===== src/rtl/exception_unit_if.sv =====
// Controller-side bundle for the exception unit: arm/entry/return strobes,
// PC and ALU status in, exception flag, PC-mux target and saved state out.
interface exception_unit_if #(
    parameter int COUNT_W = 8
);
    logic                exp_write;
    logic                exp_state;
    logic                pc_write;
    logic [1:0]          pc_source;
    logic [31:0]         pc_in;
    logic                alu_ovf;
    logic                signed_op;
    logic                irq_in;
    logic                exp_flag;
    logic [31:0]         exc_pc;
    logic [31:0]         epc;
    logic [1:0]          cause;
    logic                kernel;
    logic [COUNT_W-1:0]  exc_count;

    modport master (
        output exp_write, exp_state, pc_write, pc_source, pc_in,
               alu_ovf, signed_op, irq_in,
        input  exp_flag, exc_pc, epc, cause, kernel, exc_count
    );

    modport slave (
        input  exp_write, exp_state, pc_write, pc_source, pc_in,
               alu_ovf, signed_op, irq_in,
        output exp_flag, exc_pc, epc, cause, kernel, exc_count
    );
endinterface


===== src/rtl/exception_unit.sv =====
// Exception/interrupt front end for the multi-cycle CPU: arms exp_flag,
// records EPC and cause on handler entry, and supplies the PC-mux target.
module exception_unit #(
    parameter logic [31:0] EXC_VECTOR = 32'h0000_0080,
    parameter int          COUNT_W    = 8
) (
    input  logic             clk,
    input  logic             reset,
    exception_unit_if.slave  bus
);
    localparam logic [1:0] CAUSE_NONE = 2'b00;
    localparam logic [1:0] CAUSE_OVF  = 2'b01;
    localparam logic [1:0] CAUSE_IRQ  = 2'b10;

    function automatic logic [COUNT_W-1:0] sat_inc(input logic [COUNT_W-1:0] v);
        return (&v) ? v : v + {{(COUNT_W-1){1'b0}}, 1'b1};
    endfunction

    logic               s1_r, s2_r, s3_r;
    logic               irq_pend_r;
    logic               exp_flag_r;
    logic               kernel_r;
    logic [1:0]         pend_cause_r;
    logic [1:0]         cause_r;
    logic [31:0]        epc_r;
    logic [COUNT_W-1:0] count_r;

    logic rise_s, ovf_trap_s, pc_mux_s, entry_s, ret_s;

    assign rise_s     = s2_r & ~s3_r;
    assign ovf_trap_s = bus.alu_ovf & bus.signed_op;
    assign pc_mux_s   = bus.pc_write & (bus.pc_source == 2'b11);
    assign entry_s    = pc_mux_s & ~bus.exp_state;
    assign ret_s      = pc_mux_s & bus.exp_state;

    // Two-flop synchronizer for irq_in plus a delayed copy for edge detection.
    always_ff @(posedge clk or negedge reset) begin
        if (!reset) begin
            s1_r <= 1'b0;
            s2_r <= 1'b0;
            s3_r <= 1'b0;
        end else begin
            s1_r <= bus.irq_in;
            s2_r <= s1_r;
            s3_r <= s2_r;
        end
    end

    // Pending interrupt: a new edge wins over the clear from an IRQ entry.
    always_ff @(posedge clk or negedge reset) begin
        if (!reset) begin
            irq_pend_r <= 1'b0;
        end else if (rise_s) begin
            irq_pend_r <= 1'b1;
        end else if (entry_s && (pend_cause_r == CAUSE_IRQ)) begin
            irq_pend_r <= 1'b0;
        end else begin
            irq_pend_r <= irq_pend_r;
        end
    end

    // Exception request and its cause, armed on the controller's EX strobe.
    always_ff @(posedge clk or negedge reset) begin
        if (!reset) begin
            exp_flag_r   <= 1'b0;
            pend_cause_r <= CAUSE_NONE;
        end else if (bus.exp_write) begin
            exp_flag_r   <= ~kernel_r & (ovf_trap_s | irq_pend_r);
            pend_cause_r <= ovf_trap_s ? CAUSE_OVF : CAUSE_IRQ;
        end else if (entry_s) begin
            exp_flag_r   <= 1'b0;
            pend_cause_r <= pend_cause_r;
        end else begin
            exp_flag_r   <= exp_flag_r;
            pend_cause_r <= pend_cause_r;
        end
    end

    // Handler entry captures EPC/cause and enters kernel mode; return leaves it.
    always_ff @(posedge clk or negedge reset) begin
        if (!reset) begin
            epc_r    <= 32'h0000_0000;
            cause_r  <= CAUSE_NONE;
            kernel_r <= 1'b0;
            count_r  <= '0;
        end else if (entry_s) begin
            // pc_in is already PC+4, so back up to the faulting instruction.
            epc_r    <= bus.pc_in - 32'd4;
            cause_r  <= pend_cause_r;
            kernel_r <= 1'b1;
            count_r  <= sat_inc(count_r);
        end else if (ret_s) begin
            epc_r    <= epc_r;
            cause_r  <= cause_r;
            kernel_r <= 1'b0;
            count_r  <= count_r;
        end else begin
            epc_r    <= epc_r;
            cause_r  <= cause_r;
            kernel_r <= kernel_r;
            count_r  <= count_r;
        end
    end

    assign bus.exp_flag  = exp_flag_r;
    assign bus.epc       = epc_r;
    assign bus.cause     = cause_r;
    assign bus.kernel    = kernel_r;
    assign bus.exc_count = count_r;
    assign bus.exc_pc    = bus.exp_state ? epc_r : EXC_VECTOR;
endmodule

===== src/flat_wrapper.sv =====
// flat-port wrapper written by rule: the top's interface ports become plain ports
module exception_unit_flat 
#(
    parameter logic [31:0] EXC_VECTOR = 32'h0000_0080,
    parameter int          COUNT_W    = 8
)
  (clk, reset, bus_exp_write, bus_exp_state, bus_pc_write, bus_pc_source, bus_pc_in, bus_alu_ovf, bus_signed_op, bus_irq_in, bus_exp_flag, bus_exc_pc, bus_epc, bus_cause, bus_kernel, bus_exc_count);
  exception_unit_if #(.COUNT_W(COUNT_W)) bus_i ();
  input  logic clk;
  input  logic reset;
  input wire logic [$bits(bus_i.exp_write)-1:0] bus_exp_write;
  input wire logic [$bits(bus_i.exp_state)-1:0] bus_exp_state;
  input wire logic [$bits(bus_i.pc_write)-1:0] bus_pc_write;
  input wire logic [$bits(bus_i.pc_source)-1:0] bus_pc_source;
  input wire logic [$bits(bus_i.pc_in)-1:0] bus_pc_in;
  input wire logic [$bits(bus_i.alu_ovf)-1:0] bus_alu_ovf;
  input wire logic [$bits(bus_i.signed_op)-1:0] bus_signed_op;
  input wire logic [$bits(bus_i.irq_in)-1:0] bus_irq_in;
  output wire logic [$bits(bus_i.exp_flag)-1:0] bus_exp_flag;
  output wire logic [$bits(bus_i.exc_pc)-1:0] bus_exc_pc;
  output wire logic [$bits(bus_i.epc)-1:0] bus_epc;
  output wire logic [$bits(bus_i.cause)-1:0] bus_cause;
  output wire logic [$bits(bus_i.kernel)-1:0] bus_kernel;
  output wire logic [$bits(bus_i.exc_count)-1:0] bus_exc_count;
  assign bus_i.exp_write = bus_exp_write;
  assign bus_i.exp_state = bus_exp_state;
  assign bus_i.pc_write = bus_pc_write;
  assign bus_i.pc_source = bus_pc_source;
  assign bus_i.pc_in = bus_pc_in;
  assign bus_i.alu_ovf = bus_alu_ovf;
  assign bus_i.signed_op = bus_signed_op;
  assign bus_i.irq_in = bus_irq_in;
  assign bus_exp_flag = bus_i.exp_flag;
  assign bus_exc_pc = bus_i.exc_pc;
  assign bus_epc = bus_i.epc;
  assign bus_cause = bus_i.cause;
  assign bus_kernel = bus_i.kernel;
  assign bus_exc_count = bus_i.exc_count;
  exception_unit #(.EXC_VECTOR(EXC_VECTOR), .COUNT_W(COUNT_W)) u_core (.clk(clk), .reset(reset), .bus(bus_i));
endmodule

===== config.mk =====
export PLATFORM = asap7
export DESIGN_NAME = exception_unit_flat
export DESIGN_NICKNAME = d
export VERILOG_FILES = /design/src/rtl/exception_unit_if.sv /design/src/rtl/exception_unit.sv /design/src/flat_wrapper.sv
export SDC_FILE = /design/constraint.sdc
export NUM_CORES = 1
export LEC_CHECK = 0
export BUFFER_PORTS_ARGS = -buffer_cell BUFx2_ASAP7_75t_R
export CAP_MARGIN = 10
export CORE_ASPECT_RATIO = 0.8
export CORE_MARGIN = 1.2
export CORE_UTILIZATION = 35
export CORNER = TC
export CTS_BUF_LIST = BUFx2_ASAP7_75t_R
export DETAILED_ROUTE_END_ITERATION = 10
export PLACE_DENSITY = 0.61
export SETUP_SLACK_MARGIN = 40.0
export SLEW_MARGIN = 20
export SYNTH_ARGS = -nofsm -noshare
export SYNTH_HDL_FRONTEND = slang
export SYNTH_SLANG_ARGS = --single-unit

===== constraint.sdc =====
# times in ps, capacitances in fF
create_clock -name clk -period 297 [get_ports clk]
set_input_delay 29.7 -clock clk [delete_from_list [all_inputs] [get_ports clk]]
set_output_delay 29.7 -clock clk [all_outputs]
set_load 10 [all_outputs]

==> results of run 1 <==
path summary, 6_finish.rpt:
path,endpoint
worst max-delay path,bus_exc_pc[14]
worst min-delay path,u_core.bus.exc_count[5]
worst max register to register,u_core.bus.exc_count[6]
worst min register to register,u_core.s2_r
max in group asynchronous,u_core.bus.epc[6]
min in group clk,u_core.bus.kernel
stage by stage:
stage                     setup WS, ps  utilization  power (mW)
after CTS                        54.04       0.4754      0.8181
after detailed placement         28.14       0.4607      0.7314
after floorplan                  59.32            -      0.6298
after global placement           30.46       0.4607      0.7293
final                            56.53       0.4760      0.8109
after global routing             47.13       0.4760      0.8373
cells in the final DEF, fill, tap and decap left out, types with 10 or more instances in the layout:
cell / instances
OA21x2: 18
BUFx3: 12
BUFx2: 141
OAI21x1: 10
NOR2x1: 10
OA31x2: 11
INVx1: 63
OR4x1: 13
NAND2x1: 14
OR3x1: 17
AND2x2: 36
TIEHIx1: 50
DFFASRHQNx1: 50
power groups by stage:
stage          clock network (mW)  logic, mW  registers [mW]
6_report                   0.0854      0.451           0.275
5_1_grt                    0.0927      0.466           0.278
4_1_cts                    0.0882      0.454           0.276
3_5_place_dp                    0      0.449           0.282
3_3_place_gp                    0      0.448           0.282
2_1_floorplan                   0      0.353           0.277
per-layer routing:
metal  track usage  vias to the layer above  share of wire
M3          0.1160                      185           0.43
M2          0.1581                     1957           0.41
M6               0                        0              0
M1               -                     1443              -
M5         0.03238                        4          0.076
M4         0.02170                       89          0.079
M7               0                        -              0
logic make-up (layout without fill, tap and decap cells):
family / Yosys count / after routing
AND/OR/NAND/NOR: 119 / 119
XOR/XNOR: 9 / 9
other: 1 / 50
flip-flops: 50 / 50
AO/OA/AOI/OAI: 76 / 76
buffers and inverters: 79 / 219
area by class of cell:
type | instances | share of cell area
clock buffer | 5 | 0.005989
tie | 50 | 0.03594
sequential | 50 | 0.3115
tap | 74 | 0.03546
timing repair buffer | 148 | 0.1802
clock inverter | 3 | 0.003354
inverter | 63 | 0.04528
multi-input combinational | 204 | 0.3824
state kept, by name, indices dropped and copies added, names as in the netlist:
name / flops
u_core.bus.epc: 32
u_core.bus.exc_count: 8
u_core.bus.cause: 2
u_core.pend_cause_r: 2
u_core.bus.exp_flag: 1
u_core.bus.kernel: 1
u_core.irq_pend_r: 1
u_core.s1_r: 1
u_core.s2_r: 1
u_core.s3_r: 1
worst max-delay path, delay by kind of cell, from the launching register on:
family,cells,cell delay [ps]
simple gates,1,21
buf+inv,2,55
flops,1,74
==> summary.txt, run 1 <==
Outcome
  – Outcome: finished, final reports clean

Critical path
  – R2R depth: 4
  – Largest stage delay on the critical path: around 74 ps
  – Flop-to-flop setup slack: slightly above 60 ps
  – Worst r2r src: u_core.bus.exc_count[1]
  – Worst path slowest cell: DFFASRHQNx1
  – Worst Path Required: approximately 270 ps
  – CP Max Fanout: 2
  – Worst Setup SP: u_core.bus.epc[14]
  – CP cell instances: INVx1, AND2x2, BUFx2
  – Critical path type: reg2out
  – Critical path data arrival time: 211 ps
  – CP Capture Type: output pin
  – Startpoint Class: register

Clock network
  – Clk Latency, worst-skew pair: between 50 and 60 ps
  – CTS clk-pin slew, worst paths: about 47 ps
  – Clock Tree Buf Depth: 2
  – # hold bufs at CTS: 18
  – Postcts setup bufs: 0
  – Clock Sinks: 50
  – Resize count post-CTS: 0
  – CTS Buf Count: 5
  – H-tree depth: 2
  – Clock Tree Root: BUFx2
  – CTS tree: done

Logic synthesis
  – Synth top cells by count: 63 x INVx1, 50 x DFFASRHQNx1, 36 x AND2x2
  – XOR/XNOR Fraction of Synth Area: 0.03109
  – Warnings from Yosys: 1
  – Synth top area share: 0.4083
  – Synth Flop Type: DFFASRHQNx1
  – Post-synth top area cell: DFFASRHQNx1
  – Area share of fa/ha/maj cells after synthesis: 0
  – Largest family of logic cells by synthesized area: simple AND/OR/NAND/NOR gates
  – Sequential-to-total area share from yosys stat: 0.4083
  – Most frequent cell after synthesis: INVx1
  – FF+latch count, synth: 50
  – Ys async rst share: 1.000
  – Cell count after synthesis: around 330
  – Post-synthesis compound-gate area fraction: 0.2299
  – Synth Cell Area: approximately 46 sq um
  – Fraction of the mapped netlist area in simple logic gates: 0.2403
  – Synth cell types: 34
  – Top cells by area, synth: DFFASRHQNx1 41%, AND2x2 6.8%, INVx1 5.9%, OA31x2 5.2%, OA21x2 4.0%
  – Synthesized area per cell: between 0.1 and 0.15 sq um

GRT
  – Largest net degree at the start of global routing: 51
  – First-pass GRT wire length: 1.675 mm
  – Gr ovfl total: 0
  – Total track usage: 0.06622
  – Vias in the first global route: 3472

Power
  – Switching Share: 0.5131
  – Power share of the clock group: 0.105
  – Part of the power in registers: 0.339
  – Pint: between 300 and 400 uW
  – Switch Pwr: approximately 420 uW
  – Power per cell area: 13330 nW/um^2
  – VDD IR-drop max: 3.278 mV
  – Leak: approximately 42 nW
  – Comb power frac: 0.556

Route
  – Starting DRT DRC Count: 62
  – Avg Vias per Cell: between 6 and 7
  – Number of iterations in the first detailed-routing pass: 4
  – Wire per inst: between 1.5 and 2 um
  – Via count: approximately 3700
  – Post-route DRC: 0
  – Final ANT Viol Nets: 0
  – WL final: approximately 1.1 mm
  – WL M3: approximately 460 um
  – DR WL M4: roughly 84 um
  – Wl on M2: roughly 440 um

Layout
  – Area taken by flip-flops and latches: 18.95 sq um
  – N_diodes: 0
  – Nets: about 560
  – Area taken by multi-input logic gates: about 23 sq um
  – Ratio of cells with drive above 1 in the final layout: 0.4876
  – Layout area overhead: 31.09%
  – Non-filler cells, final: ~600
  – Cell area after layout: between 60 and 70 sq um
  – Fillers: around 700

Die
  – Row count: 37
  – Core box area: ~130 sq um
  – Die Ht: ~13 um
  – Ports: about 120
  – Starting density of the core: 0.3631
  – Die width: around 15 um
  – Die area: 194.0 sq um

Timing
  – Fmax: slightly above 4000 MHz
  – Hold slack final: 2.968 ps
  – Tcrit/Tclk final: 0.8097
  – Worst-margin pin slew: approximately 230 ps
  – Slew Viols, Final: 0
  – RSZ-0062 raised after global routing: false
  – Final setup violating endpoints: 0
  – Slew headroom: 0.2754
  – Final-report hold violation count: 0
  – Setup TNS Final: 0 ps
  – Final min period: roughly 240 ps
  – Max Clock Skew: approximately 4.9 ps

Place
  – RD Place Congestion: around 0.57
  – Cell area after placement: ~60 sq um
  – Estimated wirelength of the detail-placed design: 856.3 um
  – Dpl cells: 570
  – IO buf count: around 120

Run
  – Max-Cap Viols: 0

Min path
  – Tightest Hold Check Type: in2async
(Power assumes the default switching activity.)
==> inputs of run 2 (changes only) <==
Settings changed: PLACE_DENSITY 0.61 to 0.63.
Clock period 297 ps to 220 ps, I/O delays scaled along.
==> run 2 against run 1 <==
Compared with the run above:
- the run now ends with negative setup slack unresolved
- largest power group unchanged
- utilization rose by 15 points
- cell area increased by 31%
- routed wire length increased by 26%
==> summary.txt, run 2 (synthesis gave the netlist of run 1 again) <==
Timing
  – Slew Viols, Final: 0 (unchanged)
  – Tcrit/Tclk final: 1.019
  – RSZ-0062 raised after global routing: true
  – Final setup violating endpoints: 9 (+9)
  – Final min period: roughly 220 ps
  – Fmax: approximately 4500 MHz
  – Worst-margin pin slew: 93.34 ps (-138.5 ps)
  – Final WS setup: -4.150 ps (-60.68 ps)
  – Final-report hold violation count: 0 (unchanged)
  – Slew headroom: 0.7083 (+0.4329)
  – Max Clock Skew: 9.309 ps (+4.433 ps)

Die
  – Core box area: 127.9 sq um (unchanged)
  – Die area: 194.0 sq um (unchanged)
  – Row count: 37 (unchanged)
  – Die width: 15.28 um (unchanged)
  – Starting density of the core: 0.3631 (unchanged)
  – Die Ht: 12.70 um (unchanged)
  – Ports: 118 (unchanged)

GRT
  – Total track usage: 0.08215 (+0.01593)
  – Vias in the first global route: 4170 (+20%)
  – First-pass GRT wire length: 2.045 mm (+22%)
  – Largest net degree at the start of global routing: 30 (-41%)
  – Gr ovfl total: 0 (unchanged)

Critical path
  – Critical path type: reg2out
  – Startpoint Class: register
  – CP Max Fanout: 2 (unchanged)
  – CP Capture Type: output pin
  – Worst Path Required: 198 ps (-69 ps)
  – R2R depth: 4 (unchanged)
  – Critical path data arrival time: 202 ps (-9 ps)

Route
  – WL M3: 614 um (+33%)
  – Post-route DRC: 0 (unchanged)
  – Final ANT Viol Nets: 0 (unchanged)
  – WL final: 1.338 mm (+26%)
  – Starting DRT DRC Count: 84 (+35%)
  – DR WL M4: 116 um (+38%)
  – Wl on M2: 536 um (+22%)
  – Avg Vias per Cell: 5.936 (-3.6%)
  – Via count: 4363 (+19%)
  – Number of iterations in the first detailed-routing pass: 4 (unchanged)
  – Wire per inst: 1.820 um (+1.9%)

Min path
  – Tightest Hold Check Type: in2reg
  – Hold path depth: 5

Clock network
  – Clock Tree Root: BUFx2
  – Clock Tree Buf Depth: 2 (unchanged)
  – H-tree depth: 2 (unchanged)
  – Clk Latency, worst-skew pair: 64 ps (+6 ps)
  – CTS clk-pin slew, worst paths: 51 ps (+4 ps)
  – Clock Sinks: 50 (unchanged)
  – CTS tree: done
  – CTS Buf Count: 5 (unchanged)

Power
  – Power per cell area: 17950 nW/um^2 (+35%)
  – Part of the power in registers: 0.252 (-0.087)
  – Switch Pwr: 650.2 uW (+56%)
  – VDD IR-drop max: 4.775 mV (+46%)
  – Switching Share: 0.4541 (-0.05896)
  – Leak: 74.68 nW (+76%)
  – Comb power frac: 0.655 (+0.099)
  – Power share of the clock group: 0.092 (-0.013)
  – Total chip power: 1.432 mW (+77%)
  – Pint: 781.5 uW (+98%)

Layout
  – Layout area overhead: 71.80%
  – Nets: 702 (+24%)
  – Ratio of cells with drive above 1 in the final layout: 0.6566 (+0.1690)
  – Most frequent cells in the layout: 127 x BUFx3, 81 x BUFx2, 81 x BUFx6f, 50 x DFFASRHQNx1, 50 x TIEHIx1
  – Max FFs per register: 32 (unchanged)
  – Fillers: 615 (-9.7%)
  – N_diodes: 0 (unchanged)
  – Most common cell after layout, fill and taps aside: BUFx3

Outcome
  – Outcome: finished, violations left
  – Failing checks: negative setup slack

Run
  – Max-Cap Viols: 0 (unchanged)

Place
  – RD Place Congestion: 0.5922 (+3.8%)
  – Estimated wirelength of the detail-placed design: 974.7 um (+14%)
  – Setup WS pre-CTS: -27.33 ps (-55.47 ps)
  – IO buf count: 117 (unchanged)
[run 2: final cells by class]
class | count | area (sq um) | share of cell area
clock inverter | 3 | 0.3062 | 0.003839
clock buffer | 5 | 0.3645 | 0.004570
sequential | 50 | 18.95 | 0.2377
inverter | 63 | 3.339 | 0.04186
tap | 74 | 2.158 | 0.02706
multi-input combinational | 204 | 23.61 | 0.2960
timing repair buffer | 286 | 28.84 | 0.3616
tie | 50 | 2.187 | 0.02742
[run 2: power groups by stage]
stage | combinational [mW] | sequential [mW] | clock, mW
after floorplan | 0.479 | 0.380 | 0
after global placement | 0.662 | 0.373 | 0
after detailed placement | 0.666 | 0.373 | 0
after CTS | 0.875 | 0.362 | 0.135
after global routing | 0.966 | 0.365 | 0.142
final | 0.938 | 0.361 | 0.132
[run 2: path summary, 6_finish.rpt]
path                                    startpoint                 endpoint  slack, ps
max                             u_core.bus.epc[23]           bus_exc_pc[23]         -4
min                                  bus_pc_in[13]       u_core.bus.epc[13]          3
max reg2reg                u_core.bus.exc_count[4]  u_core.bus.exc_count[1]          2
min reg2reg                            u_core.s1_r              u_core.s2_r         46
max in group asynchronous                    reset  u_core.bus.exc_count[4]        157
min in group asynchronous                    reset  u_core.bus.exc_count[7]         14
[run 2: critical path, stage by stage, from the launching register on]
cell and delay, ps:
DFFASRHQNx1 78, INVx2 16, AND2x2 22, BUFx6f 22
[run 2: what timing repair did]
item                                   CTS  global route
hold buffers                            33             2
pin swaps                                8             6
endpoints found under the hold margin   39             2
resized for setup                      231            12
setup endpoints to repair               84            85
setup buffers                           35            33
[run 2: stage by stage]
step	setup TNS, ps	area [sq um]	cells	util	hold WS [ps]
2_1_floorplan	-26.48	49.40	383	-	0.8373
3_3_place_gp	-329.0	64.75	624	0.5064	27.56
3_5_place_dp	-361.3	64.75	624	0.5064	27.69
4_1_cts	-78.27	76.31	700	0.5969	0.09223
5_1_grt	-350.9	79.75	735	0.6238	-0.1357
6_report	-22.28	79.75	735	0.6238	2.779
[run 2: routing by layer]
layer / vias up / track usage / share of wire
M7: - / 0 / 0
M6: 0 / 0 / 0
M5: 0 / 0.03429 / 0.052
M4: 64 / 0.02744 / 0.087
M3: 248 / 0.1541 / 0.46
M2: 2333 / 0.1886 / 0.40
M1: 1718 / - / -
==> inputs of run 3 (changes only) <==
Settings changed: ABC_AREA from default to 1, PLACE_DENSITY 0.63 to 0.62.
==> run 3 against run 2 <==
Compared with the run above:
- the flow still finishes with violations (negative setup slack)
- clock-buffer cell count unchanged
- cell area up 2.5%
- via count up 2.4%
- synthesized area up 8.8%
- flip-flop and latch count unchanged
- sequential power down 1%
- routed wire length up 2.0%
- non-clock buffer count down 29
==> summary.txt, run 3 <==
Outcome
  – Outcome: finished, violations left
  – Failing checks: negative setup slack

Logic synthesis
  – Warnings from Yosys: 1 (unchanged)
  – Synth top area share: 0.3754 (-0.03289)
  – Post-synth top area cell: DFFASRHQNx1
  – Sequential-to-total area share from yosys stat: 0.3754 (-0.03289)
  – Ys async rst share: 1.000 (unchanged)
  – Synth top cells by count: 93 x NOR2x1, 72 x INVx1, 60 x NAND2x1
  – Synth cell types: 28 (-18%)
  – Synthesized area per cell: 0.1226 sq um (-12%)
  – Synth Flop Type: DFFASRHQNx1
  – Most frequent cell after synthesis: NOR2x1
  – FF+latch count, synth: 50 (unchanged)
  – Synth Cell Area: 50.49 sq um (+8.8%)
  – Top cells by area, synth: DFFASRHQNx1 38%, NOR2x1 16%, NAND2x1 10%, INVx1 6.2%, OAI21x1 6.2%
  – Cell count after synthesis: 412 (+23%)

Timing
  – Slew headroom: 0.7279 (+0.01955)
  – Tcrit/Tclk final: 1.085 (+0.06649)
  – Final WS setup: -18.78 ps (-14.63 ps)
  – Setup TNS Final: -76.28 ps (-54.00 ps)
  – Max Clock Skew: 6.046 ps (-3.263 ps)
  – RSZ-0062 raised after global routing: true
  – Slew Viols, Final: 0 (unchanged)
  – Final-report hold violation count: 0 (unchanged)
  – Final setup violating endpoints: 6 (-3)
  – Final min period: 238.8 ps (+14.63 ps)
  – Worst-margin pin slew: 87.09 ps (-6.256 ps)
  – Fmax: 4188 MHz (-6.1%)

Critical path
  – CP Max Fanout: 5 (+3)
  – Largest stage delay on the critical path: 71 ps (-7 ps)
  – CP cell instances: NOR2x1, NAND2x2, NOR2x1, INVx1, NOR2x1, NOR2x2, NAND2x1, XOR2x2
  – CP Capture Type: register
  – Critical path type: reg2reg
  – Startpoint Class: register
  – Worst Path Required: 271 ps (+73 ps)
  – Most frequent CP cell: NOR2x1
  – Critical path data arrival time: 290 ps (+88 ps)
  – Worst path slowest cell: DFFASRHQNx1

Place
  – Estimated wirelength of the detail-placed design: 991.4 um (+1.7%)
  – IO buf count: 117 (unchanged)
  – Cell area after placement: 66.62 sq um (+2.9%)
  – Dpl cells: 682 (+9.3%)
  – RD Place Congestion: 0.5535 (-6.5%)

Layout
  – Most common cell after layout, fill and taps aside: BUFx2
  – N_diodes: 0 (unchanged)
  – Nets: 757 (+7.8%)
  – Final Util: 0.5819 (-0.04193)
  – Max FFs per register: 32 (unchanged)
  – Layout area overhead: 61.85%
  – Cell area after layout: 81.72 sq um (+2.5%)
  – Area taken by multi-input logic gates: 27.82 sq um (+18%)
  – Fillers: 732 (+19%)
  – Area taken by flip-flops and latches: 18.95 sq um (unchanged)
  – Ratio of cells with drive above 1 in the final layout: 0.4777 (-0.1789)
  – Most frequent cells in the layout: 97 x BUFx2, 90 x NOR2x1, 83 x BUFx6f, 81 x BUFx3, 57 x NAND2x1
  – Non-filler cells, final: 794 (+8.0%)

Route
  – Wire per inst: 1.719 um (-5.6%)
  – Starting DRT DRC Count: 60 (-29%)
  – WL final: 1.365 mm (+2.0%)
  – Post-route DRC: 0 (unchanged)
  – Final ANT Viol Nets: 0 (unchanged)
  – Via count: 4468 (+2.4%)
  – Number of iterations in the first detailed-routing pass: 3 (-1)
  – Avg Vias per Cell: 5.627 (-5.2%)

Die
  – Die width: 15.83 um (+3.6%)
  – Starting density of the core: 0.3595 (-0.003602)
  – Die area: 208.0 sq um (+7.2%)
  – Ports: 118 (unchanged)
  – Die Ht: 13.14 um (+3.5%)
  – Core box area: 140.4 sq um (+9.9%)
  – Row count: 39 (+5.4%)

Power
  – VDD IR-drop max: 6.470 mV (+36%)
  – Power per cell area: 17100 nW/um^2 (-4.7%)
  – Total chip power: 1.397 mW (-2.4%)
  – Leak: 72.06 nW (-3.5%)

GRT
  – Vias in the first global route: 4413 (+5.8%)
  – First-pass GRT wire length: 2.127 mm (+4.0%)
  – Largest net degree at the start of global routing: 48 (+60%)
  – Total track usage: 0.07978 (-0.002376)
  – Gr ovfl total: 0 (unchanged)

Clock network
  – H-tree depth: 2 (unchanged)
  – Clock Tree Root: BUFx2
  – CTS clk-pin slew, worst paths: 50 ps (about the same)
  – CTS tree: done
  – Clock Tree Buf Depth: 2 (unchanged)
  – Clock Sinks: 50 (unchanged)
  – CTS Buf Count: 5 (unchanged)
  – Clk Latency, worst-skew pair: 62 ps (-3 ps)

Min path
  – Tightest Hold Check Type: in2reg

Run
  – Max-Cap Viols: 0 (unchanged)
==> run 3: cell types whose count changed in the layout (fill, tap and decap cells not counted), sizes merged, moves of 12 or more <==
| cell | previous run | this run |
|---|---|---|
| NOR2 | 10 | 96 |
| NAND2 | 14 | 62 |
| OAI21 | 10 | 27 |
| OR4 | 18 | 1 |
| BUF | 291 | 262 |
| AND2 | 36 | 21 |
| OR3 | 17 | 0 |
| XOR2 | 0 | 12 |
| AO21 | 4 | 26 |
| OA21 | 18 | 4 |
==> run 3: worst paths after layout <==
| check | depth (start not counted) | start | end | slack [ps] |
|---|---|---|---|---|
| worst max-delay path | 8 | u_core.bus.exc_count[0] | u_core.bus.exc_count[1] | -19 |
| max in group asynchronous | 6 | reset | u_core.bus.epc[30] | 140 |
| min in group asynchronous | 5 | reset | u_core.bus.epc[24] | 17 |
| worst min register to register | 1 | u_core.s1_r | u_core.s2_r | 45 |
| worst min-delay path | 4 | bus_pc_in[18] | u_core.bus.epc[19] | 4 |
| worst max register to register | 8 | u_core.bus.exc_count[0] | u_core.bus.exc_count[1] | -19 |
==> run 3: cell type report <==
type | instances | area share
Inverter | 74 | 0.04550
Tap cell | 78 | 0.02783
Clock buffer | 5 | 0.004460
Timing Repair Buffer | 257 | 0.3201
Sequential cell | 50 | 0.2319
Clock inverter | 3 | 0.003033
Tie cell | 50 | 0.02676
Multi-Input combinational cell | 277 | 0.3404
==> run 3: layer usage <==
layer / share of wire / wire (um) / track usage
M7: 0 / 0 / 0
M2: 0.40 / 543 / 0.1806
M5: 0.047 / 64 / 0.03090
M3: 0.47 / 641 / 0.1546
M6: 0 / 0 / 0
M4: 0.085 / 116 / 0.02445
==> run 3: power breakdown <==
| part | switching (mW) | total, mW | leakage [nW] | internal [mW] |
|---|---|---|---|---|
| Clock | 0.0967 | 0.127 | 0.622 | 0.0299 |
| Sequential | 0.0539 | 0.356 | 8.64 | 0.302 |
| Combinational | 0.512 | 0.915 | 62.8 | 0.403 |
| Total | 0.662 | 1.40 | 72.1 | 0.735 |
==> run 3: cells by family after synthesis <==
kind of cell              share of synthesized area
and+or+nand+nor                              0.3511
AOI/OAI and AO/OA                            0.1510
DFF                                          0.3754
other                                     0.0008663
buffers and inverters                       0.07970
xor gates and xnor gates                    0.04187
==> run 3: critical path: cells and delay by family (launching register included) <==
kind / cells / cell delay, ps
buffers and inverters: 1 / 14
xor gates and xnor gates: 1 / 33
DFF: 1 / 71
and+or+nand+nor: 6 / 109
==> run 3: per-stage QoR <==
stage / hold slack [ps] / setup slack [ps]
6_report: 4.021 / -18.78
5_1_grt: 0.6843 / -27.38
4_1_cts: 0.01497 / -16.81
3_5_place_dp: 27.65 / -15.45
3_3_place_gp: 27.59 / -9.076
2_1_floorplan: 0.8373 / -27.71
==> run 3: what timing repair did <==
action	CTS	global route
cloned	0	0
hold buffers	47	4
pin swaps	25	7
endpoints found under the setup margin	84	84
resized for setup	254	2
endpoints found under the hold margin	82	4
setup buffers	35	18
